==> src/rtl/stage_mem_pkg.sv <==
// Shared types and codes for the MEM pipeline stage and its bus interface.
// Latency: n/a (declarations only).
// Backpressure: n/a.
package stage_mem_pkg;

  localparam int WORD_W  = 32;
  localparam int WADDR_W = 30;

  // mem_op encoding; 2'b11 is reserved and behaves as NOP
  localparam logic [1:0] MEM_OP_NOP   = 2'b00;
  localparam logic [1:0] MEM_OP_LOAD  = 2'b01;
  localparam logic [1:0] MEM_OP_STORE = 2'b10;

  // exception codes carried down the pipe
  localparam logic [2:0] EXP_NO_EXP     = 3'h0;
  localparam logic [2:0] EXP_MISS_ALIGN = 3'h4;

  typedef enum logic [1:0] {
    ST_IDLE   = 2'd0,
    ST_REQ    = 2'd1,
    ST_ACCESS = 2'd2,
    ST_STALL  = 2'd3
  } bus_state_e;

  typedef struct packed {
    logic [WADDR_W-1:0] pc;
    logic               en;
    logic               br_flag;
    logic [1:0]         ctrl_op;
    logic [4:0]         dst_addr;
    logic               gpr_we_;
    logic [2:0]         exp_code;
    logic [WORD_W-1:0]  out;
  } memwb_t;

  // Value the MEM/WB register takes on reset and flush: a disabled, non-writing slot.
  function automatic memwb_t memwb_bubble();
    memwb_t b;
    b          = '0;
    b.gpr_we_  = 1'b1;
    b.exp_code = EXP_NO_EXP;
    return b;
  endfunction

endpackage

==> src/rtl/mem_bus_if.sv <==
// Bus master for single-word load/store: request, grant, strobe, wait for ready.
// Latency: busy from the request cycle until the ready cycle (>=3 cycles incl. 1-cycle grant).
// Backpressure: o_busy stalls the pipe; a stall on completion parks read data in a holding register.
module mem_bus_if
  import stage_mem_pkg::*;
(
  input  logic               i_clk,
  input  logic               i_rst_n,
  input  logic               i_stall,
  input  logic               i_acc_vld,
  input  logic               i_acc_rd,
  input  logic [WADDR_W-1:0] i_acc_addr,
  input  logic [WORD_W-1:0]  i_acc_wr_dat,
  output logic               o_busy,
  output logic [WORD_W-1:0]  o_rd_dat,
  input  logic [WORD_W-1:0]  i_bus_rd_data,
  input  logic               i_bus_rdy_n,
  input  logic               i_bus_grnt_n,
  output logic               o_bus_req_n,
  output logic [WADDR_W-1:0] o_bus_addr,
  output logic               o_bus_as_n,
  output logic               o_bus_rw,
  output logic [WORD_W-1:0]  o_bus_wr_data
);

  bus_state_e        r_state;
  bus_state_e        w_state_nxt;
  logic [WORD_W-1:0] r_rd_hold;
  logic              w_busy;
  logic              w_req;
  logic              w_as;
  logic              w_drive;
  logic              w_done;

  assign w_done = (r_state == ST_ACCESS) && !i_bus_rdy_n;

  // State register and read-data holding register.
  always_ff @(posedge i_clk or negedge i_rst_n) begin
    if (!i_rst_n) begin
      r_state   <= ST_IDLE;
      r_rd_hold <= '0;
    end else begin
      r_state <= w_state_nxt;
      if (w_done) begin
        r_rd_hold <= i_bus_rd_data;
      end
    end
  end

  // Next state and active-high bus controls; flush is deliberately not an input.
  always_comb begin
    w_state_nxt = r_state;
    w_busy      = 1'b0;
    w_req       = 1'b0;
    w_as        = 1'b0;
    w_drive     = 1'b0;
    case (r_state)
      ST_IDLE: begin
        if (i_acc_vld) begin
          w_req       = 1'b1;
          w_busy      = 1'b1;
          w_drive     = 1'b1;
          w_state_nxt = ST_REQ;
        end
      end
      ST_REQ: begin
        w_req   = 1'b1;
        w_busy  = 1'b1;
        w_drive = 1'b1;
        if (!i_bus_grnt_n) begin
          w_as        = 1'b1;
          w_state_nxt = ST_ACCESS;
        end
      end
      ST_ACCESS: begin
        w_req   = 1'b1;
        w_drive = 1'b1;
        w_busy  = i_bus_rdy_n;
        if (!i_bus_rdy_n) begin
          w_state_nxt = i_stall ? ST_STALL : ST_IDLE;
        end
      end
      ST_STALL: begin
        if (!i_stall) begin
          w_state_nxt = ST_IDLE;
        end
      end
      default: w_state_nxt = ST_IDLE;
    endcase
  end

  // Outputs are gated by reset so the bus is released the instant reset asserts.
  assign o_busy        = i_rst_n && w_busy;
  assign o_bus_req_n   = !(i_rst_n && w_req);
  assign o_bus_as_n    = !(i_rst_n && w_as);
  assign o_bus_rw      = (i_rst_n && w_drive) ? i_acc_rd : 1'b1;
  assign o_bus_addr    = (i_rst_n && w_drive) ? i_acc_addr : '0;
  assign o_bus_wr_data = (i_rst_n && w_drive) ? i_acc_wr_dat : '0;
  assign o_rd_dat      = (r_state == ST_STALL) ? r_rd_hold : i_bus_rd_data;

endmodule

==> src/rtl/stage_mem.sv <==
// MEM pipeline stage: load/store decode, alignment check, forwarding mux, MEM/WB register.
// Latency: 1 cycle for NOP/misaligned; loads/stores complete on the bus ready cycle.
// Backpressure: busy is ORed into stall upstream; stall holds MEM/WB and wins over flush.
module stage_mem
  import stage_mem_pkg::*;
(
  input  logic               clk,
  input  logic               reset,
  input  logic               stall,
  input  logic               flush,
  input  logic [WADDR_W-1:0] ex_pc,
  input  logic               ex_en,
  input  logic               ex_br_flag,
  input  logic [1:0]         ex_mem_op,
  input  logic [WORD_W-1:0]  ex_mem_wr_data,
  input  logic [1:0]         ex_ctrl_op,
  input  logic [4:0]         ex_dst_addr,
  input  logic               ex_gpr_we_,
  input  logic [2:0]         ex_exp_code,
  input  logic [WORD_W-1:0]  ex_out,
  output logic               busy,
  output logic [WORD_W-1:0]  fwd_data,
  input  logic [WORD_W-1:0]  bus_rd_data,
  input  logic               bus_rdy_,
  input  logic               bus_grnt_,
  output logic               bus_req_,
  output logic [WADDR_W-1:0] bus_addr,
  output logic               bus_as_,
  output logic               bus_rw,
  output logic [WORD_W-1:0]  bus_wr_data,
  output logic [WADDR_W-1:0] mem_pc,
  output logic               mem_en,
  output logic               mem_br_flag,
  output logic [1:0]         mem_ctrl_op,
  output logic [4:0]         mem_dst_addr,
  output logic               mem_gpr_we_,
  output logic [2:0]         mem_exp_code,
  output logic [WORD_W-1:0]  mem_out
);

  logic              w_load;
  logic              w_ls;
  logic              w_misalign;
  logic              w_acc_vld;
  logic              w_busy;
  logic [WORD_W-1:0] w_rd_dat;
  logic [WORD_W-1:0] w_fwd;
  memwb_t            w_memwb_nxt;
  memwb_t            r_memwb;
  logic              r_flush_pend;

  assign w_load     = (ex_mem_op == MEM_OP_LOAD);
  assign w_ls       = ex_en && (w_load || (ex_mem_op == MEM_OP_STORE));
  assign w_misalign = w_ls && (ex_out[1:0] != 2'b00);
  assign w_acc_vld  = w_ls && !w_misalign;

  mem_bus_if u_bus (
    .i_clk         (clk),
    .i_rst_n       (reset),
    .i_stall       (stall),
    .i_acc_vld     (w_acc_vld),
    .i_acc_rd      (w_load),
    .i_acc_addr    (ex_out[WORD_W-1:2]),
    .i_acc_wr_dat  (ex_mem_wr_data),
    .o_busy        (w_busy),
    .o_rd_dat      (w_rd_dat),
    .i_bus_rd_data (bus_rd_data),
    .i_bus_rdy_n   (bus_rdy_),
    .i_bus_grnt_n  (bus_grnt_),
    .o_bus_req_n   (bus_req_),
    .o_bus_addr    (bus_addr),
    .o_bus_as_n    (bus_as_),
    .o_bus_rw      (bus_rw),
    .o_bus_wr_data (bus_wr_data)
  );

  assign busy = w_busy;

  // Forwarding mux: misaligned yields 0, aligned load yields bus/held data, else the ALU result.
  always_comb begin
    w_fwd = ex_out;
    if (w_misalign) begin
      w_fwd = '0;
    end else if (w_acc_vld && w_load) begin
      w_fwd = w_rd_dat;
    end
  end

  // Candidate MEM/WB contents; a misaligned access becomes a non-writing exception slot.
  always_comb begin
    w_memwb_nxt          = '0;
    w_memwb_nxt.pc       = ex_pc;
    w_memwb_nxt.en       = ex_en;
    w_memwb_nxt.br_flag  = ex_br_flag;
    w_memwb_nxt.ctrl_op  = ex_ctrl_op;
    w_memwb_nxt.dst_addr = ex_dst_addr;
    w_memwb_nxt.gpr_we_  = w_misalign ? 1'b1 : ex_gpr_we_;
    w_memwb_nxt.exp_code = w_misalign ? EXP_MISS_ALIGN : ex_exp_code;
    w_memwb_nxt.out      = w_fwd;
  end

  // A flush seen while a bus access holds the pipe is remembered until the access completes.
  always_ff @(posedge clk or negedge reset) begin
    if (!reset) begin
      r_flush_pend <= 1'b0;
    end else if (!stall) begin
      r_flush_pend <= 1'b0;
    end else if (flush && w_busy) begin
      r_flush_pend <= 1'b1;
    end
  end

  // MEM/WB register: stall holds, flush (live or pending) loads a bubble, otherwise advance.
  always_ff @(posedge clk or negedge reset) begin
    if (!reset) begin
      r_memwb <= memwb_bubble();
    end else if (!stall) begin
      if (flush || r_flush_pend) begin
        r_memwb <= memwb_bubble();
      end else begin
        r_memwb <= w_memwb_nxt;
      end
    end
  end

  assign fwd_data     = w_fwd;
  assign mem_pc       = r_memwb.pc;
  assign mem_en       = r_memwb.en;
  assign mem_br_flag  = r_memwb.br_flag;
  assign mem_ctrl_op  = r_memwb.ctrl_op;
  assign mem_dst_addr = r_memwb.dst_addr;
  assign mem_gpr_we_  = r_memwb.gpr_we_;
  assign mem_exp_code = r_memwb.exp_code;
  assign mem_out      = r_memwb.out;

endmodule

==> config.mk <==
export PLATFORM = ihp-sg13g2
export DESIGN_NAME = stage_mem
export DESIGN_NICKNAME = d
export VERILOG_FILES = /design/src/rtl/stage_mem_pkg.sv /design/src/rtl/mem_bus_if.sv /design/src/rtl/stage_mem.sv
export SDC_FILE = /design/constraint.sdc
export NUM_CORES = 1
export LEC_CHECK = 0
export BUFFER_PORTS_ARGS = -buffer_cell sg13g2_buf_2
export CORE_MARGIN = 22
export CORE_UTILIZATION = 35
export CTS_BUF_LIST = sg13g2_buf_16
export DETAILED_ROUTE_END_ITERATION = 8
export SETUP_SLACK_MARGIN = 0.02
export SYNTH_ARGS = -nofsm -noshare
export SYNTH_HDL_FRONTEND = slang
export SYNTH_SLANG_ARGS = --single-unit
==> constraint.sdc <==
create_clock -name clk -period 1.55 [get_ports clk]
set_input_delay 0.31 -clock clk [delete_from_list [all_inputs] [get_ports clk]]
set_output_delay 0.31 -clock clk [all_outputs]
set_load 0.005 [all_outputs]
==> ihp-sg13g2_excerpts/config.mk <==
# Some lines of ihp-sg13g2/config.mk
# A value set with ?= is a default, which the design's own settings replace.
export DONT_USE_CELLS += \
sg13g2_lgcp_1 \
sg13g2_sighold \
sg13g2_slgcp_1 \
sg13g2_dfrbp_2
export CORE_MARGIN ?= 17.5
export PLACE_DENSITY ?= 0.65
export MIN_ROUTING_LAYER    ?= Metal2
export MAX_ROUTING_LAYER    ?= Metal5
==> ihp-sg13g2_excerpts/tech.lef <==
# Some lines of ihp-sg13g2/lef/sg13g2_tech.lef
LAYER Metal1
  TYPE ROUTING ;
  DIRECTION HORIZONTAL ;
  PITCH 0.42 ;
  WIDTH 0.16 ;
END Metal1
LAYER Metal2
  TYPE ROUTING ;
  DIRECTION VERTICAL ;
  PITCH 0.48 ;
  WIDTH 0.20 ;
END Metal2
LAYER Metal3
  TYPE ROUTING ;
  DIRECTION HORIZONTAL ;
  PITCH 0.42 ;
  WIDTH 0.20 ;
END Metal3
LAYER Metal4
  TYPE ROUTING ;
  DIRECTION VERTICAL ;
  PITCH 0.48 ;
  WIDTH 0.20 ;
END Metal4
LAYER Metal5
  TYPE ROUTING ;
  DIRECTION HORIZONTAL ;
  PITCH 0.42 ;
  WIDTH 0.20 ;
END Metal5
# Some lines of ihp-sg13g2/lef/sg13g2_stdcell.lef
SITE CoreSite
  CLASS CORE ;
  SIZE 0.48 BY 3.78 ;
END CoreSite
==> ihp-sg13g2_excerpts/setRC.tcl <==
# Some lines of ihp-sg13g2/setRC.tcl
# kohm/um and pF/um, for estimates until the routed wires are extracted.
set_layer_rc -layer Metal2 -resistance 2.53519E-03 -capacitance 1.69121E-04
set_layer_rc -layer Metal3 -resistance 1.54329E-03 -capacitance 1.82832E-04
set_layer_rc -layer Metal4 -resistance 6.31424E-04 -capacitance 1.66454E-04
set_layer_rc -layer Metal5 -resistance 6.84051E-04 -capacitance 8.57431E-05
set_wire_rc -signal -resistance 2.07259E-03 -capacitance 1.73072E-04
set_wire_rc -clock -resistance 2.48603E-03 -capacitance 1.44812E-04
==> ihp-sg13g2_excerpts/cells.lib <==
/* Excerpt of the cell library that the flow read, with its values unchanged. It holds, for a
   selection of cell families, the type with the most total area after synthesis of the first run.
   Some cells of the worst setup path after synthesis of the first run are included. Some of that
   path's arcs have their delay table, with only the index points near the path's slews and loads.
   Of an arc's conditions, only those that set its delay on the path are kept. Other cells,
   attributes and tables are omitted. */
/* ihp-sg13g2/lib/sg13g2_stdcell_typ_1p20V_25C.lib */
library (sg13g2_stdcell_typ_1p20V_25C) {
  delay_model : table_lookup;
  capacitive_load_unit (1,pf);
  leakage_power_unit : "1pW";
  time_unit : "1ns";
  voltage_unit : "1V";
  nom_temperature : 25;
  nom_voltage : 1.2;
  operating_conditions (sg13g2_stdcell_typ_1p20V_25C) {
    process : 1;
    temperature : 25;
    voltage : 1.2;
  }
  lu_table_template (TIMING_DELAY_7x7ds1) {
    variable_1 : input_net_transition;
    variable_2 : total_output_net_capacitance;
  }
  cell (sg13g2_a22oi_1) {
    area : 10.8486;
    cell_leakage_power : 138.865;
    pin (Y) {
      direction : "output";
      function : "!((A1*A2)+(B1*B2))";
    }
    pin (A1) {
      direction : "input";
      capacitance : 0.00310361;
      rise_capacitance : 0.00308057;
      fall_capacitance : 0.00312665;
    }
    pin (A2) {
      direction : "input";
      capacitance : 0.00309569;
      rise_capacitance : 0.00314706;
      fall_capacitance : 0.00304433;
    }
    pin (B1) {
      direction : "input";
      capacitance : 0.00303787;
      rise_capacitance : 0.00317505;
      fall_capacitance : 0.0029007;
    }
    pin (B2) {
      direction : "input";
      capacitance : 0.00301539;
      rise_capacitance : 0.00307879;
      fall_capacitance : 0.002952;
    }
  }
  cell (sg13g2_and3_1) {
    area : 12.7008;
    cell_leakage_power : 146.662;
    pin (X) {
      direction : "output";
      function : "(A*B*C)";
    }
    pin (A) {
      direction : "input";
      capacitance : 0.00253572;
      rise_capacitance : 0.0025286;
      fall_capacitance : 0.00254283;
    }
    pin (B) {
      direction : "input";
      capacitance : 0.00251441;
      rise_capacitance : 0.00255653;
      fall_capacitance : 0.00247229;
    }
    pin (C) {
      direction : "input";
      capacitance : 0.00252248;
      rise_capacitance : 0.00257661;
      fall_capacitance : 0.00246835;
    }
  }
  cell (sg13g2_buf_8) {
    area : 23.5872;
    pin (X) {
      direction : "output";
      function : "A";
      timing () {
        related_pin : "A";
        timing_sense : positive_unate;
        timing_type : combinational;
        cell_rise (TIMING_DELAY_7x7ds1) {
          index_1 ("0.3294, 0.6408");
          index_2 ("0.001, 0.1872");
          values ( \
            "0.153844, 0.234287", \
            "0.202884, 0.292883" \
          );
        }
      }
    }
    pin (A) {
      direction : "input";
      capacitance : 0.00856578;
      rise_capacitance : 0.00870885;
      fall_capacitance : 0.00842272;
    }
  }
  cell (sg13g2_dfrbpq_1) {
    area : 48.9888;
    cell_leakage_power : 510.516;
    pin (Q) {
      direction : "output";
      function : "IQ";
    }
    pin (CLK) {
      direction : "input";
      capacitance : 0.00276968;
      rise_capacitance : 0.00296935;
      fall_capacitance : 0.00253673;
    }
    pin (D) {
      direction : "input";
      capacitance : 0.00141962;
      rise_capacitance : 0.00140953;
      fall_capacitance : 0.00142972;
    }
    pin (RESET_B) {
      direction : "input";
      capacitance : 0.00508666;
      rise_capacitance : 0.00509659;
      fall_capacitance : 0.00507838;
    }
    ff (IQ,IQN) {
      clear : "RESET_B'";
      clocked_on : "CLK";
      next_state : "D";
    }
  }
  cell (sg13g2_mux2_2) {
    area : 19.9584;
    cell_leakage_power : 309.292;
    pin (X) {
      direction : "output";
      function : "(!S*A0)+(S*A1)";
      timing () {
        related_pin : "S";
        timing_sense : negative_unate;
        timing_type : combinational;
        when : "(A0 * !A1)";
        cell_fall (TIMING_DELAY_7x7ds1) {
          index_1 ("0.0186, 0.0966, 0.174");
          index_2 ("0.001, 0.0468");
          values ( \
            "0.15996, 0.238554", \
            "0.193317, 0.272163", \
            "0.214624, 0.293276" \
          );
        }
      }
    }
    pin (A0) {
      direction : "input";
      capacitance : 0.00277208;
      rise_capacitance : 0.00281155;
      fall_capacitance : 0.0027326;
    }
    pin (A1) {
      direction : "input";
      capacitance : 0.00287527;
      rise_capacitance : 0.00291488;
      fall_capacitance : 0.00283566;
    }
    pin (S) {
      direction : "input";
      capacitance : 0.00504218;
      rise_capacitance : 0.0050886;
      fall_capacitance : 0.00499575;
    }
  }
  cell (sg13g2_nand2b_2) {
    area : 14.5152;
    pin (Y) {
      direction : "output";
      function : "!(!A_N*B)";
      timing () {
        related_pin : "A_N";
        timing_sense : positive_unate;
        timing_type : combinational;
        cell_fall (TIMING_DELAY_7x7ds1) {
          index_1 ("0.0186, 0.0966, 0.174");
          index_2 ("0.001, 0.0468, 0.078");
          values ( \
            "0.0842136, 0.188233, 0.254974", \
            "0.122387, 0.226631, 0.293458", \
            "0.148539, 0.254066, 0.320917" \
          );
        }
      }
    }
    pin (A_N) {
      direction : "input";
      capacitance : 0.00219968;
      rise_capacitance : 0.00223209;
      fall_capacitance : 0.00216728;
    }
    pin (B) {
      direction : "input";
      capacitance : 0.00561566;
      rise_capacitance : 0.00570838;
      fall_capacitance : 0.00552294;
    }
  }
  cell (sg13g2_nor2b_2) {
    area : 12.7008;
    pin (Y) {
      direction : "output";
      function : "!(A+!B_N)";
      timing () {
        related_pin : "B_N";
        timing_sense : positive_unate;
        timing_type : combinational;
        cell_fall (TIMING_DELAY_7x7ds1) {
          index_1 ("0.0186, 0.0966");
          index_2 ("0.001, 0.0468");
          values ( \
            "0.0700496, 0.129777", \
            "0.10684, 0.167617" \
          );
        }
      }
    }
    pin (A) {
      direction : "input";
      capacitance : 0.00567165;
      rise_capacitance : 0.00582798;
      fall_capacitance : 0.00551533;
    }
    pin (B_N) {
      direction : "input";
      capacitance : 0.00268047;
      rise_capacitance : 0.00272502;
      fall_capacitance : 0.00263592;
    }
  }
  cell (sg13g2_nor4_2) {
    area : 21.7728;
    pin (Y) {
      direction : "output";
      function : "!(A+B+C+D)";
      timing () {
        related_pin : "D";
        timing_sense : negative_unate;
        timing_type : combinational;
        cell_rise (TIMING_DELAY_7x7ds1) {
          index_1 ("0.0186, 0.0966, 0.174");
          index_2 ("0.001, 0.0468, 0.078");
          values ( \
            "0.0622659, 0.339914, 0.524625", \
            "0.0865372, 0.365531, 0.550956", \
            "0.10441, 0.392836, 0.578081" \
          );
        }
      }
    }
    pin (A) {
      direction : "input";
      capacitance : 0.00575888;
      rise_capacitance : 0.00569235;
      fall_capacitance : 0.0058254;
    }
    pin (B) {
      direction : "input";
      capacitance : 0.00571716;
      rise_capacitance : 0.00569981;
      fall_capacitance : 0.0057345;
    }
    pin (C) {
      direction : "input";
      capacitance : 0.00567206;
      rise_capacitance : 0.00570015;
      fall_capacitance : 0.00564397;
    }
    pin (D) {
      direction : "input";
      capacitance : 0.00553397;
      rise_capacitance : 0.00571868;
      fall_capacitance : 0.00534926;
    }
  }
}
== Cells and area after synthesis of the first run, for the excerpt's cell types ==
{| class="wikitable"
|+ Cells by type
! library cell !! count !! total area (µm²)
|-
| dfrbpq_1 || 110 || 5388.8
|-
| mux2_2 || 50 || 997.9
|-
| and3_1 || 64 || 812.9
|-
| a22oi_1 || 39 || 423.1
|-
| nor2b_2 || 28 || 355.6
|-
| buf_8 || 3 || 70.8
|-
| nor4_2 || 1 || 21.8
|-
| nand2b_2 || 1 || 14.5
|-
| types not in the excerpt (20) || 242 || 2509.3
|-
| total || 538 || 10594.6
|}

== Worst setup path after synthesis of the first run, arc by arc ==
Ideal clock, no wire load.

* Path type: input -> output
* Arrival at the input port: 0.3100 ns

{| class="wikitable"
|+ Arcs
! library cell !! timing arc !! edge in and out !! input transition (ns) !! fanout !! load (pF) !! arc delay (ns)
|-
| nand2b_2 || A_N -> Y || fall -> fall || 0.0000 || 2 || 0.0082 || 0.0914
|-
| nor4_2 || D -> Y || fall -> rise || 0.0402 || 5 || 0.0363 || 0.2833
|-
| buf_8 || A -> X || rise -> rise || 0.3583 || 10 || 0.0509 || 0.1802
|-
| mux2_2 || S -> X || rise -> fall || 0.0521 || 2 || 0.0054 || 0.1818
|-
| nor2b_2 || B_N -> Y || fall -> fall || 0.0404 || 1 || 0.0050 || 0.0856
|}

* Data arrival time: 1.1322 ns
* Required time: 1.2400 ns
* Slack: 0.1078 ns

==> summary.txt, run 1 <==
# DRC = 0
commonest non-fill, non-tap cell in the layout = buf_2
Final TNS setup = 0 ps
yosys warns = 1
hold_ws = 243 ps
GP Congestion = 0.643
final core utilization = 53.7%
worst reg2reg startpoint = u_bus.r_state[0]
Routed WL = 31,400 µm
Layout area overhead = 49.9%
vias in the first global route = 5,751
Static Leak = 997 nW
cell mode on critical path = buf_16
failing checks = fanout limit
crit start category = input port
Post-DP HPWL = 25,700 µm
status = finished with violations
Chip Width = 218 µm
largest net degree at the start of global routing = 17
H-tree depth = 4
first drt pass iteration count = 4
first-pass GRT wire length = 44,500 µm
full die area = 47,500 µm²
post-synth top area cell = dfrbpq_1
Worst-Margin Slew = 253 ps
Worst Path Required = 1240 ps
Setup Crit Path Kind = in -> out
WL/cell = 32.1 µm
netlist area before placement = 10,600 µm²
CP startpoint = ex_mem_op[0]
relative slew slack = 89.9%
max-fanout violation count = 1
most frequent cells in the layout = buf_2, dfrbpq_1, buf_1
Slew Viols, Final = 0
RSZ-0062 raised after global routing = true
synth unique cells = 28
Synth Register Bits = 110
Crit. End Element = output port
crit path time final = 1550 ps
Tap Cells = 0
Clock Path Buffers = 2
Hold Path Class = in -> reg
layout cell share with drive strength beyond 1 = 48.5%
drt first-iter violations = 185
CTS tree = built
endpoints failing hold = 0
crit path max-delay cell type = or3_2
Seq/Total Area, Yosys = 50.9%
worst skew pair latency = 220 ps
remaining antenna violation count = 0
Die Y-Extent = 218 µm
Layout Nets = 1,125
Worst EP arrival = 1240 ps
I/O Pins = 320
Crit Path Max Fanout = 8
antenna diode count = 0
Pwr Total = 10.6 mW
Num CTS Buffers = 17
share of the synthesized area in the top cell type = 50.9%
Crit path depth = 9
Reg clk slew, reported paths = 30 ps
FF-to-FF End = mem_out[3]
Layout fillers = 1,611
clock root cell = buf_16
final setup vio count = 0
Critical Path Max Stage Delay = 250 ps
vias per std cell = 5.53
PortBufs = 319
Worst VDD drop = 11.2 mV
CTS sink cnt = 110
path depth of the worst reg2reg path = 9
worst path bufs/invs = 5
syn nets = 685
fmax = 647 MHz
fin cells = 978
Row Count = 45
placed instance count = 914
initial antenna violation count = 0
Final Skew = 10.3 ps
GRT overflow = 0
Reg2Reg Setup Slack = 400 ps
Final period util = 99.7%
Max Cap Viol = 0
Cells after Synth = 538
synth top area cells = dfrbpq_1, mux2_2, and3_1, mux2_1, a22oi_1
aggregate global-route resource usage = 8.53%
P per Cell Area = 668 nW/µm²
Critical path destination = bus_wr_data[27]
Vias = 5,408
CP top delay family = simple AND/OR/NAND/NOR gates
Syn Area/Cell = 19.7 µm²
worst-path cell chain = buf_16 > xor2_1 > and3_1 > or3_2 > buf_8 > buf_16 > buf_16 > and3_1 > buf_2
Initial Utilization = 35.9%
Core Region = 29,600 µm²
-- cell type report --
cell class / count / area (µm²) / area share [%]
clock buffer: 17 / 771 / 4.85
clock inverter: 2 / 10.9 / 0.0685
inverter: 49 / 272 / 1.71
multi-input combinational: 333 / 4500 / 28.3
sequential: 110 / 5390 / 33.9
timing repair buffer: 467 / 4940 / 31.1
-- state kept, by name (all words and copies together), names as in the netlist --
| name | count |
|---|---|
| mem_out | 32 |
| u_bus.r_rd_hold | 32 |
| mem_pc | 30 |
| mem_dst_addr | 5 |
| mem_exp_code | 3 |
| mem_ctrl_op | 2 |
| u_bus.r_state | 2 |
| mem_br_flag | 1 |
| mem_en | 1 |
| mem_gpr_we_ | 1 |
| r_flush_pend | 1 |
-- cells in the mapped netlist --
master and number:
dfrbpq_1 110, and3_1 64, mux2_2 50, inv_1 48
mux2_1 44, a22oi_1 39, a21o_1 30, and2_1 30
nor2b_2 28, buf_1 23, buf_2 15, o21ai_1 13
nand2_1 11, buf_4 5, nor2b_1 5, a21oi_1 3
buf_8 3, nor2_1 3, nor3_1 3, nand2b_1 2
nand3_1 2, a221oi_1 1, inv_2 1, nand2b_2 1
nor3_2 1, nor4_2 1, or3_1 1, xor2_1 1
-- timing repair --
| item | in CTS | in global routing |
|---|---|---|
| hold buffers | 0 | 0 |
| setup endpoints to repair | 76 | 95 |
| setup buffers | 22 | 23 |
| pin swaps | 3 | 51 |
| resized for setup | 22 | 42 |
-- power breakdown --
group / internal (mW) / total, mW / switching [mW]
registers: 4.72 / 4.93 / 0.204
clock network: 1.59 / 2.39 / 0.807
logic: 2.08 / 3.30 / 1.21
-- worst register-to-register path: stages, from the launching register on --
cell      delay [ps]
dfrbpq_1         180
nand2_2           40
buf_8            100
buf_8            100
mux2_2           170
mux2_2           140
buf_1             70
buf_1             70
buf_1             70
a21o_1           100
-- worst min-delay path by stage --
stage / slack [ps] / endpoint / from / depth (start not counted)
4_1_cts: 230 / mem_gpr_we_ / ex_gpr_we_ / 2
5_1_grt: 220 / mem_ctrl_op[0] / ex_ctrl_op[0] / 3
3_5_place_dp: 280 / mem_exp_code[1] / mem_exp_code[1] / 2
6_report: 240 / mem_gpr_we_ / ex_gpr_we_ / 2
2_1_floorplan: 260 / mem_gpr_we_ / mem_gpr_we_ / 2
3_3_place_gp: 270 / mem_gpr_we_ / mem_gpr_we_ / 2
-- kinds of logic after synthesis --
group / count (synthesis) / share of synthesized area (%)
buffers and inverters: 95 / 6.75
AND/OR/NAND/NOR: 152 / 16.2
XOR/XNOR: 1 / 0.137
AO/OA/AOI/OAI: 86 / 9.10
multiplexers: 94 / 17.0
flip-flops: 110 / 50.9
-- per-stage QoR --
step           area [µm²]  worst slack (ps)
6_report            15900              4.06
5_1_grt             15900             -50.0
4_1_cts             15200             -38.6
3_5_place_dp        14000             -61.9
3_3_place_gp        14000             -48.3
2_1_floorplan       10600               108
-- metal layers --
| layer | wire, µm | track usage, % | part of all wire [%] | vias to the layer above |
|---|---|---|---|---|
| Metal3 | 14800 | 14.8 | 47 | 84 |
| Metal5 | 0 | 0 | 0 | - |
| Metal2 | 16200 | 19.8 | 51 | 2498 |
| Metal4 | 472 | 0.0930 | 1.5 | 0 |
| Metal1 | - | - | - | 2826 |
No activity file was read; power rests on OpenSTA's default activity.
==> run 2: changes to the inputs <==
==> constraint.sdc (replaced) <==
create_clock -name clk -period 1.85 [get_ports clk]
set_input_delay 0.37 -clock clk [delete_from_list [all_inputs] [get_ports clk]]
set_output_delay 0.37 -clock clk [all_outputs]
set_load 0.005 [all_outputs]
==> summary.txt, run 2 (synthesis gave the netlist of run 1 again) <==
status = finished with violations (unchanged)
failing checks = fanout limit (unchanged)
fmax = 572 MHz
Max Cap Viol = 0 (unchanged)
Min-Delay Path Depth = 2 (unchanged)
worst skew pair latency = 220 ps (about the same)
Worst EP arrival = 1380 ps (was 1240 ps)
remaining antenna violation count = 0 (unchanged)
Core Region = 29,600 µm² (unchanged)
final setup vio count = 0 (unchanged)
worst reg2reg startpoint = u_bus.r_state[1] (was u_bus.r_state[0])
Hold Crit Endpoint = mem_exp_code[2] (was mem_gpr_we_)
largest net degree at the start of global routing = 17 (unchanged)
register area = 5390 µm² (about the same)
Reg2Reg Setup Slack = 460 ps (was 400 ps)
Final Skew = 2.99 ps (was 10.3 ps)
RSZ-0062 raised after global routing = false (was true)
max-fanout violation count = 1 (unchanged)
area of the multi-input gates = 4500 µm² (about the same)
commonest non-fill, non-tap cell in the layout = buf_2 (unchanged)
Clock Path Buffers = 2 (unchanged)
GRT overflow = 0 (unchanged)
drt first-iter violations = 201 (was 185)
H-tree depth = 4 (unchanged)
crit path time final = 1750 ps
first-pass GRT wire length = 43,800 µm (was 44,500 µm)
final core utilization = 49.9% (was 53.7%)
Chip Width = 218 µm (unchanged)
Vias = 5,282 (was 5,408)
Reg clk slew, reported paths = 30 ps (about the same)
Worst-Margin Slew = 429 ps (was 253 ps)
Die Y-Extent = 218 µm (unchanged)
Setup Crit Path Kind = in -> out (unchanged)
Layout area overhead = 39.1% (was 49.9%)
full die area = 47,500 µm² (unchanged)
Tap Cells = 0 (unchanged)
Worst Path Required = 1480 ps (was 1240 ps)
Final period util = 94.5%
Layout fillers = 1,720 (was 1,611)
Initial Utilization = 35.9% (unchanged)
most frequent cells in the layout = buf_2, dfrbpq_1, and3_1 (was buf_2, dfrbpq_1, buf_1)
relative slew slack = 82.9% (was 89.9%)
I/O Pins = 320 (unchanged)
Layout Nets = 1,072 (was 1,125)
Routed WL = 30,400 µm (was 31,400 µm)
Num CTS Buffers = 17 (unchanged)
first drt pass iteration count = 4 (unchanged)
placed instance count = 904 (was 914)
Crit. End Element = output port (unchanged)
CTS sink cnt = 110 (unchanged)
endpoints failing hold = 0 (unchanged)
clock root cell = buf_16 (unchanged)
path depth of the worst reg2reg path = 5 (was 9)
GP Congestion = 0.646 (was 0.643)
# DRC = 0 (unchanged)
fin cells = 925 (was 978)
Hold Path Class = reg -> reg (was in -> reg)
PortBufs = 319 (unchanged)
Crit Path Max Fanout = 8 (unchanged)
vias per std cell = 5.71 (was 5.53)
initial antenna violation count = 0 (unchanged)
Static Leak = 1030 nW (was 997 nW)
P per Cell Area = 563 nW/µm² (was 668 nW/µm²)
Worst VDD drop = 10.5 mV (was 11.2 mV)
Slew Viols, Final = 0 (unchanged)
WL/cell = 32.9 µm (was 32.1 µm)
vias in the first global route = 5,709 (was 5,751)
hold_sp = mem_exp_code[2] (was ex_gpr_we_)
hold buffers post-CTS = 0 (unchanged)
Post-DP HPWL = 25,800 µm (was 25,700 µm)
FF-to-FF End = u_bus.r_rd_hold[3] (was mem_out[3])
CTS tree = built (unchanged)
Final TNS setup = 0 ps (unchanged)
aggregate global-route resource usage = 8.37% (was 8.53%)
antenna diode count = 0 (unchanged)
crit start category = input port (unchanged)
Row Count = 45 (unchanged)
layout cell share with drive strength beyond 1 = 49.1% (was 48.5%)
-- run 2: cell count changes in the layout (fill, tap and decap cells not counted), sizes merged --
cell and change:
buf -53
-- run 2: worst max-delay path: stages --
cell and delay [ps]:
buf_2 70, nand2b_2 120, nor4_2 150, buf_2 170
buf_4 150, mux2_2 200, nor2b_2 90, buf_2 80
-- run 2: what timing repair did --
item	4_1_cts	5_1_grt
setup endpoints to repair	32	61
setup buffers	0	2
gates resized for setup	7	9
pin swaps	1	3
-- run 2: worst max-delay path by stage --
stage,startpoint,to,slack (ps),cells past startpoint
CTS,ex_mem_op[0],bus_addr[4],30,10
detailed placement,ex_mem_op[0],bus_addr[4],-80,10
floorplan,ex_mem_op[1],fwd_data[10],290,5
global placement,ex_mem_op[1],fwd_data[27],100,8
global route,ex_mem_op[0],bus_wr_data[7],40,8
finish,ex_mem_op[1],fwd_data[30],100,8
-- run 2: report_power, final --
| group | total, mW | internal (mW) | switching (mW) |
|---|---|---|---|
| clock | 2.00 | 1.33 | 0.673 |
| combinational | 2.16 | 1.26 | 0.900 |
| sequential | 4.14 | 3.96 | 0.182 |
| total | 8.30 | 6.54 | 1.76 |
-- run 2: layer usage --
metal   track usage [%]  vias to the layer above  routed length, µm
Metal5                0                        -                  0
Metal4           0.0744                        0                524
Metal3             14.3                       64              14600
Metal2             19.6                     2512              15300
Metal1                -                     2706                  -
-- run 2: cell type report --
class | count | share of cell area, %
clock buffer | 17 | 5.23
inverter | 49 | 1.85
timing repair buffer | 414 | 25.8
clock inverter | 2 | 0.0738
sequential | 110 | 36.6
multi-input combinational | 333 | 30.5
-- run 2: stage by stage --
step	instance area [µm²]	hold slack (ps)	power, mW	setup WS [ps]
floorplan	10600	263	5.29	288
detailed placement	13900	282	6.28	-81.0
CTS	14700	284	8.32	31.7
finish	14700	290	8.30	102
global route	14700	296	8.64	43.3
global placement	13900	274	6.27	96.8
==> run 3: changes to the inputs <==
--- a/config.mk
+++ b/config.mk
@@ -7,9 +7,10 @@
 export LEC_CHECK = 0
 export BUFFER_PORTS_ARGS = -buffer_cell sg13g2_buf_2
 export CORE_MARGIN = 22
-export CORE_UTILIZATION = 35
+export CORE_UTILIZATION = 52
 export CTS_BUF_LIST = sg13g2_buf_16
 export DETAILED_ROUTE_END_ITERATION = 8
+export PLACE_DENSITY = 0.88
 export SETUP_SLACK_MARGIN = 0.02
 export SYNTH_ARGS = -nofsm -noshare
 export SYNTH_HDL_FRONTEND = slang
==> summary.txt, run 3 (synthesis gave the netlist of run 1 again) <==
layout cell share with drive strength beyond 1 = 47.7% (was 49.1%)
CTS tree = built (unchanged)
Vias = 5,258 (was 5,282)
hold_ws = 289 ps (was 290 ps)
drt first-iter violations = 311 (was 201)
Reg clk slew, reported paths = 30 ps (about the same)
Num CTS Buffers = 17 (unchanged)
vias per std cell = 5.65 (was 5.71)
Layout Nets = 1,077 (was 1,072)
Pwr Total = 8.24 mW (was 8.30 mW)
worst path bufs/invs = 4 (unchanged)
antenna diode count = 0 (unchanged)
Crit Path Max Fanout = 8 (unchanged)
Chip Width = 187 µm (was 218 µm)
failing checks = fanout limit (unchanged)
crit path time final = 1790 ps (was 1750 ps)
commonest non-fill, non-tap cell in the layout = buf_2 (unchanged)
Crit. End Element = output port (unchanged)
worst skew pair latency = 210 ps (was 220 ps)
WL/cell = 32.0 µm (was 32.9 µm)
placed instance count = 906 (was 904)
GRT overflow = 0 (unchanged)
relative slew slack = 85.0% (was 82.9%)
Slew Viols, Final = 0 (unchanged)
GP Congestion = 0.643 (was 0.646)
fin cells = 930 (was 925)
Core Region = 19,900 µm² (was 29,600 µm²)
I/O Pins = 320 (unchanged)
PortBufs = 319 (unchanged)
clock root cell = buf_16 (unchanged)
Final TNS setup = 0 ps (unchanged)
hold buffers post-CTS = 0 (unchanged)
final setup vio count = 0 (unchanged)
Final period util = 96.8% (was 94.5%)
Layout area overhead = 39.3% (was 39.1%)
Setup Crit Path Kind = in -> out (unchanged)
worst-path cell chain = buf_2 > xor2_1 > and3_1 > or3_2 > buf_8 > buf_1 > and3_1 > buf_2 (was buf_2 > nand2b_2 > nor4_2 > buf_2 > buf_4 > mux2_2 > nor2b_2 > buf_2)
Routed WL = 29,800 µm (was 30,400 µm)
most frequent cells in the layout = buf_2, dfrbpq_1, buf_1 (was buf_2, dfrbpq_1, and3_1)
fmax = 559 MHz (was 572 MHz)
aggregate global-route resource usage = 11.1% (was 8.37%)
P per Cell Area = 558 nW/µm² (was 563 nW/µm²)
Crit path depth = 8 (unchanged)
Worst-Margin Slew = 376 ps (was 429 ps)
Critical Path Max Stage Delay = 200 ps (about the same)
H-tree depth = 4 (unchanged)
Worst Path Required = 1480 ps (about the same)
Worst EP arrival = 1420 ps (was 1380 ps)
path depth of the worst reg2reg path = 5 (unchanged)
Max Cap Viol = 0 (unchanged)
crit path max-delay cell type = xor2_1 (was mux2_2)
Metal4 wire len = 496 µm (was 524 µm)
Final Skew = 6.41 ps (was 2.99 ps)
full die area = 34,900 µm² (was 47,500 µm²)
largest net degree at the start of global routing = 17 (unchanged)
status = finished with violations (unchanged)
Tap Cells = 0 (unchanged)
Static Leak = 449 nW (was 1030 nW)
initial antenna violation count = 0 (unchanged)
CTS sink cnt = 110 (unchanged)
first-pass GRT wire length = 42,400 µm (was 43,800 µm)
Min-Delay Path Depth = 2 (unchanged)
dpl ws = 67.5 ps (was -81.0 ps)
crit start category = input port (unchanged)
endpoints failing hold = 0 (unchanged)
Hold Path Class = reg -> reg (unchanged)
CP top delay family = simple AND/OR/NAND/NOR gates (was buffers and inverters)
Row Count = 37 (was 45)
Post-DP HPWL = 24,800 µm (was 25,800 µm)
first drt pass iteration count = 5 (was 4)
Die Y-Extent = 187 µm (was 218 µm)
max-fanout violation count = 1 (unchanged)
wl on Metal2 = 15,700 µm (was 15,300 µm)
Initial Utilization = 53.1% (was 35.9%)
remaining antenna violation count = 0 (unchanged)
post-route setup slack = 59.7 ps (was 102 ps)
vias in the first global route = 5,656 (was 5,709)
# DRC = 0 (unchanged)
Clock Path Buffers = 2 (unchanged)
Worst VDD drop = 5.35 mV (was 10.5 mV)
Metal3 wire length = 13,500 µm (was 14,600 µm)
run 3: final timing paths:
path	start	to	slack [ps]
min in group asynchronous	reset	u_bus.r_state[0]	560
setup reg to reg	u_bus.r_state[1]	u_bus.r_rd_hold[19]	460
hold reg to reg	mem_out[0]	mem_out[0]	290
max in group asynchronous	reset	u_bus.r_rd_hold[18]	610
setup / recovery	ex_mem_op[0]	bus_addr[13]	60
hold / removal	mem_out[0]	mem_out[0]	290
run 3: repair_timing:
item	in CTS	in global routing
endpoints found under the hold margin	0	0
pin swaps	1	2
setup buffers	1	4
resized for setup	0	5
setup endpoints to repair	1	38
run 3: routing by layer:
layer	vias to the layer above	track usage [%]
Metal3	86	17.8
Metal4	2	0.0526
Metal5	-	0
Metal1	2724	-
Metal2	2446	27.4
run 3: report_power, final:
| group | internal, mW | switching, mW | total (mW) |
|---|---|---|---|
| sequential | 3.96 | 0.183 | 4.14 |
| combinational | 1.20 | 0.890 | 2.09 |
| clock | 1.33 | 0.681 | 2.01 |
| total | 6.49 | 1.75 | 8.24 |
run 3: layout make-up:
type	instances	area (µm²)
Clock buffer	17	771
Clock inverter	2	10.9
Fill cell	880	5180
Inverter	49	269
Multi-Input combinational cell	333	4500
Sequential cell	110	5390
Timing Repair Buffer	419	3820
run 3: worst register-to-register path, stage delays in order (launching register included):
cell and delay (ps):
dfrbpq_1 190, buf_1 150, inv_1 100, nor3_2 330
buf_1 290, mux2_1 210
run 3: through the flow:
| stage | utilization (%) | cell area, µm² |
|---|---|---|
| global placement | 69.8 | 13900 |
| CTS | 73.8 | 14700 |
| finish | 74.0 | 14800 |
| detailed placement | 69.9 | 13900 |
| global route | 74.0 | 14800 |
| floorplan | - | 10600 |
